<file path="config.mk">
export PLATFORM = asap7
export DESIGN_NAME = arith_ctl
export DESIGN_NICKNAME = d
export VERILOG_FILES = /design/src/rtl/arith_ctl.sv
export SDC_FILE = /design/constraint.sdc
export NUM_CORES = 1
export LEC_CHECK = 0
export BUFFER_PORTS_ARGS = -buffer_cell BUFx2_ASAP7_75t_R
export CORE_UTILIZATION = 40
export CORNER = TC
export CTS_BUF_LIST = BUFx16f_ASAP7_75t_R
export CTS_CLUSTER_SIZE = 25
export DETAILED_ROUTE_END_ITERATION = 12
export HOLD_SLACK_MARGIN = 6.0
export PLACE_DENSITY_LB_ADDON = 0.15
export SLEW_MARGIN = 30
export SYNTH_ARGS = -nofsm -noshare
export SYNTH_HDL_FRONTEND = slang
export SYNTH_SLANG_ARGS = --single-unit
</file>
<file path="constraint.sdc">
# times in ps, capacitances in fF
create_clock -name clk -period 353 [get_ports clk]
set_input_delay 17.65 -clock clk [delete_from_list [all_inputs] [get_ports clk]]
set_output_delay 17.65 -clock clk [all_outputs]
set_load 1 [all_outputs]
</file>
<file path="src/rtl/arith_ctl.sv">
// MIX arithmetic sequencer: fetches a field-selected operand, drives an external
// sign-magnitude adder and writes rA / overflow. Define ARITH_CMP_EN to add CMPA.
module arith_ctl (
  input  logic        clk,
  input  logic        reset,
  input  logic        start,
  input  logic [5:0]  command,
  input  logic [5:0]  field,
  input  logic [11:0] address,
  output logic        stop,
  output logic        err,
  output logic        mem_req,
  output logic [11:0] mem_addr,
  input  logic        mem_ack,
  input  logic [30:0] mem_data,
  output logic        add_start,
  output logic [30:0] add_in1,
  output logic [30:0] add_in2,
  input  logic        add_stop,
  input  logic [30:0] add_out,
  input  logic        add_overflow,
  input  logic [30:0] ra_in,
  output logic [30:0] ra_out,
  output logic        ra_we,
  output logic        ovf_set
`ifdef ARITH_CMP_EN
  ,
  output logic [1:0]  cmp_out,
  output logic        cmp_we
`endif
);

  localparam logic [5:0] C_ADD  = 6'd1;
  localparam logic [5:0] C_SUB  = 6'd2;
  localparam logic [5:0] C_CMPA = 6'd56;

  typedef enum logic [2:0] {IDLE, FETCH, EXEC, WAIT, DONE} state_t;

  state_t      state, state_next;
  logic [5:0]  cmd_reg;
  logic [2:0]  l_reg, r_reg;
  logic [11:0] addr_reg;
  logic [30:0] op1_reg, op2_reg;
  logic        err_reg;

  logic        cmd_ok, field_ok, is_cmp;
  logic [30:0] mem_field, ra_field;

  // Bytes max(L,1)..R right-justified; L=0 also carries the sign.
  function automatic logic [30:0] extract(input logic [30:0] word,
                                          input logic [2:0] l, input logic [2:0] r);
    logic [2:0]  lo, cnt;
    logic [4:0]  sh_r, sh_c;
    logic [29:0] mag, mask;
    lo   = (l == 3'd0) ? 3'd1 : l;
    cnt  = r - lo + 3'd1;
    sh_r = 5'(3'd5 - r) * 5'd6;
    sh_c = 5'(cnt) * 5'd6;
    mag  = word[29:0] >> sh_r;
    mask = ~(30'h3FFF_FFFF << sh_c);
    return {(l == 3'd0) ? word[30] : 1'b0, mag & mask};
  endfunction

`ifdef ARITH_CMP_EN
  assign cmd_ok = (command == C_ADD) || (command == C_SUB) || (command == C_CMPA);
  assign is_cmp = (cmd_reg == C_CMPA);
`else
  assign cmd_ok = (command == C_ADD) || (command == C_SUB);
  assign is_cmp = 1'b0;
`endif

  assign field_ok  = (field[5:3] <= field[2:0]) && (field[2:0] <= 3'd5);
  assign mem_field = extract(mem_data, l_reg, r_reg);
  assign ra_field  = extract(ra_in, l_reg, r_reg);

  always_ff @(posedge clk or posedge reset) begin
    if (reset) begin
      state    <= IDLE;
      cmd_reg  <= '0;
      l_reg    <= '0;
      r_reg    <= '0;
      addr_reg <= '0;
      op1_reg  <= '0;
      op2_reg  <= '0;
      err_reg  <= 1'b0;
    end else begin
      state <= state_next;
      if (state == IDLE && start) begin
        cmd_reg  <= command;
        l_reg    <= field[5:3];
        r_reg    <= field[2:0];
        addr_reg <= address;
        err_reg  <= !(cmd_ok && field_ok);
      end
      // SUB and CMPA both subtract the fetched field.
      if (state == FETCH && mem_ack) begin
        op1_reg <= is_cmp ? ra_field : ra_in;
        op2_reg <= (cmd_reg == C_ADD) ? mem_field : {~mem_field[30], mem_field[29:0]};
      end
    end
  end

  always_comb begin
    state_next = state;
    stop       = 1'b0;
    err        = 1'b0;
    mem_req    = 1'b0;
    mem_addr   = '0;
    add_start  = 1'b0;
    add_in1    = '0;
    add_in2    = '0;
    ra_out     = '0;
    ra_we      = 1'b0;
    ovf_set    = 1'b0;
`ifdef ARITH_CMP_EN
    cmp_out    = 2'b00;
    cmp_we     = 1'b0;
`endif
    case (state)
      IDLE: begin
        if (start) state_next = (cmd_ok && field_ok) ? FETCH : DONE;
      end
      FETCH: begin
        mem_req  = 1'b1;
        mem_addr = addr_reg;
        if (mem_ack) state_next = EXEC;
      end
      EXEC: begin
        add_start  = 1'b1;
        add_in1    = op1_reg;
        add_in2    = op2_reg;
        state_next = WAIT;
      end
      WAIT: begin
        add_in1 = op1_reg;
        add_in2 = op2_reg;
        if (add_stop) begin
          state_next = DONE;
          if (!is_cmp) begin
            ra_we   = 1'b1;
            ra_out  = add_out;
            ovf_set = add_overflow;
          end
`ifdef ARITH_CMP_EN
          else begin
            // +0 and -0 both compare EQUAL.
            cmp_we  = 1'b1;
            cmp_out = (add_out[29:0] == 30'd0) ? 2'b10 : (add_out[30] ? 2'b01 : 2'b11);
          end
`endif
        end
      end
      DONE: begin
        stop       = 1'b1;
        err        = err_reg;
        state_next = IDLE;
      end
      default: state_next = IDLE;
    endcase
  end

endmodule

</file>
==> results of run 1 <==
## where the power goes
part	switching [mW]	total, mW	internal, mW
sequential	0.101	0.588	0.487
combinational	0.712	1.41	0.700
clock	0.131	0.314	0.183
total	0.944	2.31	1.37
## worst max-delay path, stage by stage (launching register included)
cell	delay, ps
DFFASRHQNx1	74
INVx1	47
AND4x1	47
BUFx3	47
AND2x2	33
BUFx2	19
## cell families (layout without fill, tap and decap cells)
| group | after synthesis | after routing | share of synthesized area |
|---|---|---|---|
| xor gates and xnor gates | 4 | 4 | 0.00703 |
| other | 1 | 90 | 0.000480 |
| DFF | 90 | 90 | 0.374 |
| AOI/OAI and AO/OA | 218 | 218 | 0.264 |
| and+or+nand+nor | 288 | 288 | 0.281 |
| buffers and inverters | 103 | 371 | 0.0738 |
## final timing paths
path / end / slack (ps)
max: ra_out[29] / 14
max in group asynchronous: r_reg[0]$_DFFE_PP0P_ / 229
max reg2reg: op1_reg[2]$_DFFE_PP0P_ / 34
min reg2reg: op2_reg[13]$_DFFE_PP0P_ / 59
min in group asynchronous: op1_reg[1]$_DFFE_PP0P_ / 10
min: addr_reg[3]$_DFFE_PP0P_ / 7
## through the flow
stage | utilization | setup slack (ps)
after floorplan | - | 61.1
after global placement | 0.506 | 49.6
after detailed placement | 0.506 | 47.9
after CTS | 0.539 | 11.0
after global routing | 0.539 | 4.38
final | 0.539 | 13.6
## area by class of cell
type / instances / share of cell area
inverter: 45 / 0.0167
tie: 90 / 0.0326
sequential: 90 / 0.283
clock buffer: 9 / 0.0239
timing repair buffer: 310 / 0.195
tap: 110 / 0.0266
multi-input combinational: 510 / 0.418
clock inverter: 7 / 0.00459
## layer usage
layer	up-vias	part of all wire	GRT usage
M1	3057	-	-
M2	4370	0.40	0.257
M3	607	0.44	0.177
M4	168	0.097	0.0250
M5	0	0.062	0.0436
M6	0	0	0
M7	-	0	0
## layout by cell type, fill, tap and decap left out, types with 2 or more instances in the layout
cell         synthesis  final
BUFx2               48    286
DFFASRHQNx1         90     90
TIEHIx1              1     90
OA21x2              76     76
NOR2x1              63     63
NAND2x1             61     60
AND2x2              54     54
INVx1               44     44
AO21x1              42     42
AND3x1              39     39
OA211x2             37     37
OR2x2               34     34
AND4x1              15     15
AO22x1              15     15
BUFx3                4     15
OR3x1               14     14
AO32x1              14     14
OAI21x1              9      9
BUFx16f              0      9
BUFx6f               2      8
AO221x1              7      7
OAI22x1              7      7
OR4x1                6      6
XNOR2x2              4      4
INVx2                1      3
AOI21x1              3      3
AOI22x1              2      2
AO22x2               2      2
INVx4                0      2
## synth_stat cells (2+ instances only)
cell type	count
OR4x1	6
AO221x1	7
AND2x2	54
OA21x2	76
AOI22x1	2
BUFx2	48
BUFx4f	3
INVx1	44
NOR2x1	63
AND4x1	15
OAI21x1	9
AO21x1	42
OR3x1	14
OA211x2	37
BUFx3	4
DFFASRHQNx1	90
AOI21x1	3
BUFx6f	2
NAND2x1	61
AND3x1	39
AO32x1	14
AO22x2	2
AO22x1	15
OAI22x1	7
OR2x2	34
XNOR2x2	4
## what timing repair did
action                                 4_1_cts  5_1_grt
setup buffers                                1        0
resized for setup                            2        1
hold buffers                                53        0
setup endpoints to repair                   21       23
endpoints found under the hold margin       71        0
pin swaps                                    0        0
==> metrics.txt, run 1 <==
# TYPE chip_impl_metric gauge
chip_impl_metric{name="sequential_to_total_area_share_from_yosys_stat",unit=""} 0.374
chip_impl_metric{name="max_clock_freq",unit="MHz"} 2950
chip_impl_metric{name="critical_path_arrival",unit="ps"} 322
chip_impl_metric{name="avgViaCountPerCell",unit=""} 7.00
chip_impl_info{name="run_status",value="finished, final reports clean"} 1
chip_impl_metric{name="number_of_clock_buffers_inserted_by_tritoncts",unit=""} 9
chip_impl_metric{name="worst_hold_path.num_cells",unit=""} 3
chip_impl_info{name="grt_setup_unrepaired",value="false"} 1
chip_impl_metric{name="die-area",unit="um^2"} 292
chip_impl_metric{name="start_util",unit=""} 0.408
chip_impl_metric{name="synth_cell_type_count",unit=""} 35
chip_impl_metric{name="netlist_instances",unit=""} 704
chip_impl_metric{name="die_span_in_y",unit="um"} 17.1
chip_impl_metric{name="async_reset_ff_frac",unit=""} 1.00
chip_impl_info{name="synth.largest_area_cell",value="DFFASRHQNx1"} 1
chip_impl_metric{name="drt_iter0_markers",unit=""} 189
chip_impl_info{name="cp-startpoint",value="state[1]$_DFFE_PP0P_"} 1
chip_impl_metric{name="wire_per_inst",unit="um"} 2.15
chip_impl_metric{name="routedLengthm2",unit="mm"} 1.01
chip_impl_metric{name="report.final.hold_viol_count",unit=""} 0
chip_impl_metric{name="share_of_layout_cells_above_drive_strength_1",unit=""} 0.508
chip_impl_metric{name="finish.net_count",unit=""} 1179
chip_impl_metric{name="post-route-cell-area",unit="um^2"} 121
chip_impl_metric{name="layout-area-overhead-vs-synth",unit="%"} 32.2
chip_impl_metric{name="synth.cell_area",unit="um^2"} 91.2
chip_impl_metric{name="globalplace.congestion",unit=""} 0.587
chip_impl_metric{name="total_grt_overflow",unit=""} 0
chip_impl_metric{name="drc_errors",unit=""} 0
chip_impl_metric{name="cts_buffer_depth",unit=""} 2
chip_impl_metric{name="syn-mean-instance-area",unit="um^2"} 0.130
chip_impl_metric{name="power_leakage",unit="nW"} 95.2
chip_impl_info{name="critPathLaunchType",value="flip-flop"} 1
chip_impl_metric{name="path_clk_slew",unit="ps"} 16
chip_impl_metric{name="critical_path_peak_fanout",unit=""} 33
chip_impl_metric{name="pin_count",unit=""} 234
chip_impl_metric{name="worst_skew_pair_latency",unit="ps"} 51
chip_impl_metric{name="timing.reg2reg.worst_path_depth",unit=""} 6
chip_impl_metric{name="rows",unit=""} 55
chip_impl_metric{name="multi_input_area",unit="um^2"} 50.4
chip_impl_info{name="capturing_element_type_of_the_critical_path",value="output port"} 1
chip_impl_metric{name="slew_headroom",unit=""} 0.487
chip_impl_metric{name="clock_sink_count",unit=""} 90
chip_impl_metric{name="tightestPinTransition",unit="ps"} 164
chip_impl_metric{name="placed_area",unit="um^2"} 113
chip_impl_metric{name="max_cap_viol_count",unit=""} 0
chip_impl_metric{name="synth.ff_latch_count",unit=""} 90
chip_impl_metric{name="finalCritPeriodShare",unit=""} 0.961
chip_impl_metric{name="power_per_cell_area",unit="nW/um^2"} 19200
chip_impl_metric{name="insertedDiodeCount",unit=""} 0
chip_impl_metric{name="route.antenna.remaining_nets",unit=""} 0
chip_impl_metric{name="crit_required",unit="ps"} 335
chip_impl_metric{name="regArea",unit="um^2"} 34.1
chip_impl_metric{name="maximum_number_of_pins_on_one_net_before_global_route_repair",unit=""} 63
chip_impl_metric{name="layout.filler_cells",unit=""} 1240
chip_impl_metric{name="ctsHtreeMaxLevel",unit=""} 3
chip_impl_info{name="path_class",value="reg -> out"} 1
chip_impl_metric{name="dpl.cell_count",unit=""} 1101
chip_impl_metric{name="number_of_iterations_in_the_first_detailed_routing_pass",unit=""} 4
chip_impl_metric{name="fin_skew",unit="ps"} 5.39
chip_impl_info{name="synth.area.top_cells",value="DFFASRHQNx1 (37%), OA21x2 (8.5%), NOR2x1 (6.0%), NAND2x1 (5.9%), AND2x2 (5.2%)"} 1
chip_impl_metric{name="fin_crit",unit="ps"} 339
chip_impl_metric{name="yosysWarnings",unit=""} 1
chip_impl_metric{name="irDropWorstVdd",unit="V"} 0.00496
chip_impl_info{name="worst_hold_startpoint",value="address[3]"} 1
chip_impl_metric{name="design.core.area",unit="um^2"} 224
chip_impl_info{name="tritoncts",value="built"} 1
chip_impl_metric{name="vias",unit=""} 8202
chip_impl_metric{name="hpwlAfterDp",unit="mm"} 1.90
chip_impl_metric{name="drt_wl_total",unit="mm"} 2.51
chip_impl_metric{name="finalMaxSlewViolations",unit=""} 0
chip_impl_metric{name="design_power_total",unit="mW"} 2.31
chip_impl_metric{name="floorplan.die.width",unit="um"} 17.1
chip_impl_info{name="yosys_most_used_dff",value="DFFASRHQNx1"} 1
chip_impl_info{name="timing.rr.start",value="state[1]$_DFFE_PP0P_"} 1
chip_impl_metric{name="timing.setup.tns",unit="ps"} 0
chip_impl_metric{name="final_cell_count_no_fill",unit=""} 1171
chip_impl_metric{name="detailroute.wirelength.m3",unit="mm"} 1.11
chip_impl_metric{name="first_global_vias",unit=""} 7331
chip_impl_metric{name="grt_use_total",unit=""} 0.101
chip_impl_metric{name="m4WireLength",unit="um"} 245
chip_impl_metric{name="numPortBuffers",unit=""} 233
chip_impl_metric{name="report.final.setup_viol",unit=""} 0
chip_impl_metric{name="netlist.area_leader.share",unit=""} 0.374
chip_impl_info{name="min-delay-path-class",value="in -> reg"} 1
chip_impl_info{name="cts.root.buffer_cell",value="BUFx16f"} 1
chip_impl_metric{name="worst_hold_margin",unit="ps"} 6.96
chip_impl_metric{name="grt_first_pass_wirelength",unit="mm"} 3.91
(Power assumes the default switching activity.)
==> inputs of run 2 (changes only) <==
CELL_PAD_IN_SITES_DETAIL_PLACEMENT = 1   (was not set)
CELL_PAD_IN_SITES_GLOBAL_PLACEMENT = 1   (was not set)
==> run 2 against run 1 <==
Net effect:
- worst setup slack better by 1.9 ps
- power is 0.22% lower
- clock-buffer cell count is the same
- maximum frequency is 0.57% higher
- largest power group unchanged
- first-iteration DRC count fell by 4.2%
- cell count about the same
- clock power is 2% lower
- critical path depth increased by 1
- clock skew down 0.72 ps
- design area is 0.19% lower
- non-clock buffer count stayed put
- sequential cell count unchanged
==> metrics.txt, run 2 (synthesized netlist as in run 1, its figures left out) <==
# TYPE chip_impl_metric gauge
chip_impl_metric{name="layout-area-overhead-vs-synth",unit="%"} 32.0
chip_impl_metric{name="report.final.hold_viol_count",unit=""} 0
chip_impl_info{name="tritoncts",value="built"} 1
chip_impl_metric{name="tightestPinTransition",unit="ps"} 180
chip_impl_metric{name="numPortBuffers",unit=""} 233
chip_impl_info{name="critPathLaunchType",value="flip-flop"} 1
chip_impl_metric{name="slew_headroom",unit=""} 0.438
chip_impl_metric{name="grt_first_pass_wirelength",unit="mm"} 4.03
chip_impl_metric{name="maximum_number_of_pins_on_one_net_before_global_route_repair",unit=""} 61
chip_impl_metric{name="first_global_vias",unit=""} 7496
chip_impl_metric{name="finish.net_count",unit=""} 1179
chip_impl_metric{name="wire_per_inst",unit="um"} 2.22
chip_impl_info{name="timing.critical_path.slowest_stage_cell",value="DFFASRHQNx1"} 1
chip_impl_metric{name="total_grt_overflow",unit=""} 0
chip_impl_metric{name="rrSetupSlack",unit="ps"} 40
chip_impl_metric{name="drt_iter0_markers",unit=""} 181
chip_impl_metric{name="number_of_iterations_in_the_first_detailed_routing_pass",unit=""} 4
chip_impl_metric{name="number_of_clock_buffers_inserted_by_tritoncts",unit=""} 9
chip_impl_metric{name="power_leakage",unit="nW"} 95.0
chip_impl_info{name="regToRegEndpoint",value="op2_reg[8]$_DFFE_PP0P_"} 1
chip_impl_metric{name="die_span_in_y",unit="um"} 17.1
chip_impl_info{name="cts.root.buffer_cell",value="BUFx16f"} 1
chip_impl_info{name="layout.cells.most_common_list",value="BUFx2 (285), DFFASRHQNx1 (90), TIEHIx1 (90)"} 1
chip_impl_metric{name="fin_skew",unit="ps"} 4.67
chip_impl_metric{name="grt_use_total",unit=""} 0.105
chip_impl_metric{name="floorplan.die.width",unit="um"} 17.1
chip_impl_metric{name="ctsHtreeMaxLevel",unit=""} 3
chip_impl_metric{name="rows",unit=""} 55
chip_impl_metric{name="max_cap_viol_count",unit=""} 0
chip_impl_metric{name="timing.reg2reg.worst_path_depth",unit=""} 6
chip_impl_metric{name="critical_path_arrival",unit="ps"} 320
chip_impl_metric{name="start_util",unit=""} 0.408
chip_impl_metric{name="die-area",unit="um^2"} 292
chip_impl_metric{name="share_of_layout_cells_above_drive_strength_1",unit=""} 0.508
chip_impl_metric{name="design.core.area",unit="um^2"} 224
chip_impl_metric{name="crit_required",unit="ps"} 335
chip_impl_metric{name="report.final.setup_viol",unit=""} 0
chip_impl_metric{name="fin_crit",unit="ps"} 337
chip_impl_metric{name="layout.core_utilization",unit=""} 0.538
chip_impl_metric{name="crit_path_max_incr_delay",unit="ps"} 71
chip_impl_info{name="path_class",value="reg -> out"} 1
chip_impl_metric{name="drt_wl_total",unit="mm"} 2.60
chip_impl_metric{name="clock_sink_count",unit=""} 90
chip_impl_metric{name="power_per_cell_area",unit="nW/um^2"} 19200
chip_impl_metric{name="vias",unit=""} 8134
chip_impl_info{name="capturing_element_type_of_the_critical_path",value="output port"} 1
chip_impl_metric{name="globalplace.congestion",unit=""} 0.580
chip_impl_metric{name="irDropWorstVdd",unit="V"} 0.00571
chip_impl_info{name="run_status",value="finished, final reports clean"} 1
chip_impl_info{name="crit_chain",value="INVx1 -> BUFx3 -> NAND2x1 -> BUFx8 -> NOR2x1 -> BUFx2"} 1
chip_impl_metric{name="drc_errors",unit=""} 0
chip_impl_info{name="min-delay-path-class",value="in -> async"} 1
chip_impl_metric{name="pin_count",unit=""} 234
chip_impl_metric{name="finalMaxSlewViolations",unit=""} 0
chip_impl_metric{name="cts_buffer_depth",unit=""} 2
chip_impl_metric{name="path_clk_slew",unit="ps"} 12
chip_impl_metric{name="critical_path_peak_fanout",unit=""} 43
chip_impl_info{name="most_common_cell_after_layout_fill_and_taps_aside",value="BUFx2"} 1
chip_impl_metric{name="avgViaCountPerCell",unit=""} 6.95
chip_impl_metric{name="finalCritPeriodShare",unit=""} 0.956
chip_impl_metric{name="route.antenna.remaining_nets",unit=""} 0
chip_impl_metric{name="design_power_total",unit="mW"} 2.31
chip_impl_info{name="timing.rr.start",value="r_reg[2]$_DFFE_PP0P_"} 1
chip_impl_metric{name="hpwlAfterDp",unit="mm"} 1.96
chip_impl_metric{name="worst_skew_pair_latency",unit="ps"} 51
chip_impl_metric{name="max_clock_freq",unit="MHz"} 2960
chip_impl_metric{name="insertedDiodeCount",unit=""} 0
-- run 2: how the worst max path moves through the flow --
| stage | endpoint | slack, ps | depth (start not counted) | start |
|---|---|---|---|---|
| global placement | op2_reg[9]$_DFFE_PP0P_ | 50 | 7 | r_reg[1]$_DFFE_PP0P_ |
| detailed placement | op2_reg[8]$_DFFE_PP0P_ | 47 | 6 | r_reg[2]$_DFFE_PP0P_ |
| finish | add_in2[7] | 16 | 6 | state[1]$_DFFE_PP0P_ |
| floorplan | op1_reg[10]$_DFFE_PP0P_ | 61 | 7 | state[1]$_DFFE_PP0P_ |
| global route | add_in2[14] | -0.6 | 6 | state[1]$_DFFE_PP0P_ |
| CTS | ra_out[8] | 4 | 5 | state[2]$_DFFE_PP0P_ |
-- run 2: through the flow --
step                TNS [ps]  cells  hold slack, ps  worst slack [ps]  instance area (um^2)
finish                     0   1170            5.89              15.5                   120
CTS                        0   1168            6.20              3.51                   120
floorplan                  0    793            24.4              61.1                  95.1
global placement           0   1102            44.9              49.6                   113
detailed placement         0   1102            45.1              47.4                   113
global route           -1.43   1170            6.67            -0.586                   120
-- run 2: layout make-up --
type,instances,area (um^2)
Tie cell,90,3.94
Clock inverter,6,0.437
Timing Repair Buffer,310,23.5
Sequential cell,90,34.1
Multi-Input combinational cell,510,50.3
Inverter,45,2.01
Tap cell,110,3.21
Fill cell,1719,103
Clock buffer,9,2.89
-- run 2: what timing repair did --
item	CTS	global route
endpoints found under the hold margin	51	1
gates resized for setup	0	2
endpoints found under the setup margin	0	41
setup buffers	0	1
hold buffers	51	1
-- run 2: critical path: cells and delay by family (launching register included) --
family                 cells  cell delay [ps]
buffers and inverters      4              135
AND/OR/NAND/NOR            2               40
flip-flops                 1               71
-- run 2: report_power, final --
part,total (mW),switching (mW),internal (mW)
Clock,0.307,0.126,0.181
Sequential,0.591,0.104,0.487
Combinational,1.41,0.713,0.699
-- run 2: per-layer routing --
metal	up-vias	GRT usage	wire (um)
M1	3056	-	-
M2	4400	0.255	1040
M3	516	0.196	1190
M4	162	0.0290	225
M5	0	0.0394	144
M6	0	0	0
M7	-	0	0
==> inputs of run 3 (changes only) <==
CORE_MARGIN = 0.75   (was not set)
==> run 3 against run 2 <==
Net effect:
- via count up 0.32%
- worst setup slack better by 2.3 ps
- sequential cell count unchanged
- cell count down 0.17%
- non-clock buffer count down 2
- sequential share of layout area about the same
- power up 0.75%
- critical path depth down 1
- routed wire length down 0.73%
- maximum frequency up 0.69%
- sequential power about the same
- combinational power about the same
- largest power group unchanged
==> metrics.txt, run 3 (synthesized netlist as in run 1, its figures left out) <==
# TYPE chip_impl_metric gauge
chip_impl_info{name="run_status",value="finished, final reports clean"} 1
chip_impl_info{name="critPathLaunchType",value="flip-flop"} 1
chip_impl_metric{name="placed_area",unit="um^2"} 113
chip_impl_metric{name="die_span_in_y",unit="um"} 16.6
chip_impl_metric{name="finalCritPeriodShare",unit=""} 0.949
chip_impl_metric{name="design_power_total",unit="mW"} 2.33
chip_impl_info{name="capturing_element_type_of_the_critical_path",value="output port"} 1
chip_impl_metric{name="number_of_iterations_in_the_first_detailed_routing_pass",unit=""} 4
chip_impl_metric{name="report.final.hold_viol_count",unit=""} 0
chip_impl_metric{name="globalplace.congestion",unit=""} 0.575
chip_impl_metric{name="path_clk_slew",unit="ps"} 13
chip_impl_metric{name="fin_crit",unit="ps"} 335
chip_impl_metric{name="critical_path_arrival",unit="ps"} 318
chip_impl_metric{name="ctsHtreeMaxLevel",unit=""} 3
chip_impl_metric{name="drt_iter0_markers",unit=""} 247
chip_impl_metric{name="worst_skew_pair_latency",unit="ps"} 49
chip_impl_info{name="path_class",value="reg -> out"} 1
chip_impl_metric{name="layout-area-overhead-vs-synth",unit="%"} 32.0
chip_impl_metric{name="clock_sink_count",unit=""} 90
chip_impl_metric{name="drc_errors",unit=""} 0
chip_impl_metric{name="start_util",unit=""} 0.408
chip_impl_metric{name="irDropWorstVdd",unit="V"} 0.00602
chip_impl_metric{name="vias",unit=""} 8160
chip_impl_metric{name="rows",unit=""} 55
chip_impl_metric{name="wire_per_inst",unit="um"} 2.21
chip_impl_metric{name="number_of_clock_buffers_inserted_by_tritoncts",unit=""} 9
chip_impl_info{name="grt_setup_unrepaired",value="false"} 1
chip_impl_metric{name="insertedDiodeCount",unit=""} 0
chip_impl_info{name="min-delay-path-class",value="in -> async"} 1
chip_impl_metric{name="crit_required",unit="ps"} 335
chip_impl_metric{name="route.antenna.remaining_nets",unit=""} 0
chip_impl_metric{name="share_of_layout_cells_above_drive_strength_1",unit=""} 0.507
chip_impl_metric{name="timing.setup.tns",unit="ps"} 0
chip_impl_info{name="cts.root.buffer_cell",value="BUFx16f"} 1
chip_impl_metric{name="tightestPinTransition",unit="ps"} 173
chip_impl_metric{name="hpwlAfterDp",unit="mm"} 1.95
chip_impl_info{name="layout.cells.most_common_list",value="BUFx2 (283), DFFASRHQNx1 (90), TIEHIx1 (90)"} 1
chip_impl_metric{name="pin_count",unit=""} 234
chip_impl_metric{name="first_global_vias",unit=""} 7687
chip_impl_info{name="timing.rr.start",value="r_reg[1]$_DFFE_PP0P_"} 1
chip_impl_metric{name="report.final.setup_viol",unit=""} 0
chip_impl_metric{name="max_clock_freq",unit="MHz"} 2980
chip_impl_metric{name="timing.reg2reg.worst_path_depth",unit=""} 7
chip_impl_metric{name="cts.repair_timing.setup_buffer_count",unit=""} 0
chip_impl_metric{name="layout.core_utilization",unit=""} 0.538
chip_impl_info{name="tritoncts",value="built"} 1
chip_impl_metric{name="critical_path_peak_fanout",unit=""} 33
chip_impl_metric{name="die-area",unit="um^2"} 276
chip_impl_metric{name="grt_first_pass_wirelength",unit="mm"} 4.04
chip_impl_metric{name="avgViaCountPerCell",unit=""} 6.99
chip_impl_metric{name="grt_use_total",unit=""} 0.112
chip_impl_metric{name="finalMaxSlewViolations",unit=""} 0
chip_impl_metric{name="power_leakage",unit="nW"} 95.1
chip_impl_metric{name="slew_headroom",unit=""} 0.460
chip_impl_metric{name="fin_skew",unit="ps"} 4.01
chip_impl_metric{name="power_per_cell_area",unit="nW/um^2"} 19300
chip_impl_metric{name="numPortBuffers",unit=""} 233
chip_impl_metric{name="finish.net_count",unit=""} 1177
chip_impl_metric{name="postCtsResizedCells",unit=""} 0
chip_impl_info{name="regToRegEndpoint",value="op2_reg[9]$_DFFE_PP0P_"} 1
chip_impl_metric{name="design.core.area",unit="um^2"} 224
chip_impl_metric{name="post-route-cell-area",unit="um^2"} 120
chip_impl_metric{name="floorplan.die.width",unit="um"} 16.6
chip_impl_metric{name="rrSetupSlack",unit="ps"} 27
chip_impl_metric{name="total_grt_overflow",unit=""} 0
chip_impl_metric{name="max_cap_viol_count",unit=""} 0
chip_impl_metric{name="drt_wl_total",unit="mm"} 2.58
chip_impl_metric{name="maximum_number_of_pins_on_one_net_before_global_route_repair",unit=""} 63
chip_impl_metric{name="cts_buffer_depth",unit=""} 2
chip_impl_info{name="most_common_cell_after_layout_fill_and_taps_aside",value="BUFx2"} 1
[run 3: changes by cell type in the layout (fill, tap and decap cells not counted), sizes merged]
| cell | previous run | this run |
|---|---|---|
| BUF | 319 | 317 |
[run 3: timing repair]
item / 4_1_cts / 5_1_grt
hold buffers: 50 / 0
setup endpoints to repair: 0 / 0
hold endpoints to repair: 50 / 0
[run 3: how the worst max path moves through the flow]
| stage | from | to | slack, ps | cells past startpoint |
|---|---|---|---|---|
| after CTS | state[1]$_DFFE_PP0P_ | add_in1[10] | 17 | 5 |
| after detailed placement | state[1]$_DFFE_PP0P_ | op1_reg[24]$_DFFE_PP0P_ | 34 | 6 |
| after global routing | state[1]$_DFFE_PP0P_ | add_in1[20] | 2 | 5 |
| after global placement | state[1]$_DFFE_PP0P_ | op1_reg[26]$_DFFE_PP0P_ | 44 | 6 |
| after floorplan | state[1]$_DFFE_PP0P_ | op1_reg[10]$_DFFE_PP0P_ | 61 | 7 |
| final | state[1]$_DFFE_PP0P_ | ra_out[6] | 18 | 5 |
[run 3: layout make-up]
class / count / area (um^2)
clock buffer: 9 / 2.89
tie: 90 / 3.94
timing repair buffer: 308 / 23.4
clock inverter: 6 / 0.539
sequential: 90 / 34.1
multi-input combinational: 510 / 50.3
tap: 110 / 3.21
inverter: 45 / 2.01
fill: 1707 / 103
[run 3: per-stage QoR]
stage | hold WS, ps | cells | setup slack (ps)
3_5_place_dp | 45.0 | 1103 | 33.5
3_3_place_gp | 44.8 | 1103 | 43.7
2_1_floorplan | 24.4 | 793 | 61.1
5_1_grt | 6.48 | 1168 | 2.01
6_report | 8.11 | 1168 | 17.9
4_1_cts | 7.65 | 1168 | 16.9
[run 3: power by group]
group	switching, mW	internal (mW)	total (mW)
sequential	0.105	0.487	0.592
clock	0.131	0.184	0.315
combinational	0.717	0.702	1.42
total	0.954	1.37	2.33
[run 3: metal layers]
metal	vias up	GRT usage	wire (um)
M1	3052	-	-
M2	4416	0.272	1040
M3	522	0.216	1190
M4	168	0.0229	201
M5	2	0.0403	147
M6	0	0	0
M7	-	0	0
[run 3: critical path: stages (launching register included)]
cell,delay (ps)
DFFASRHQNx1,74
INVx1,41
AND4x1,45
BUFx3,45
AND2x2,34
BUFx2,20
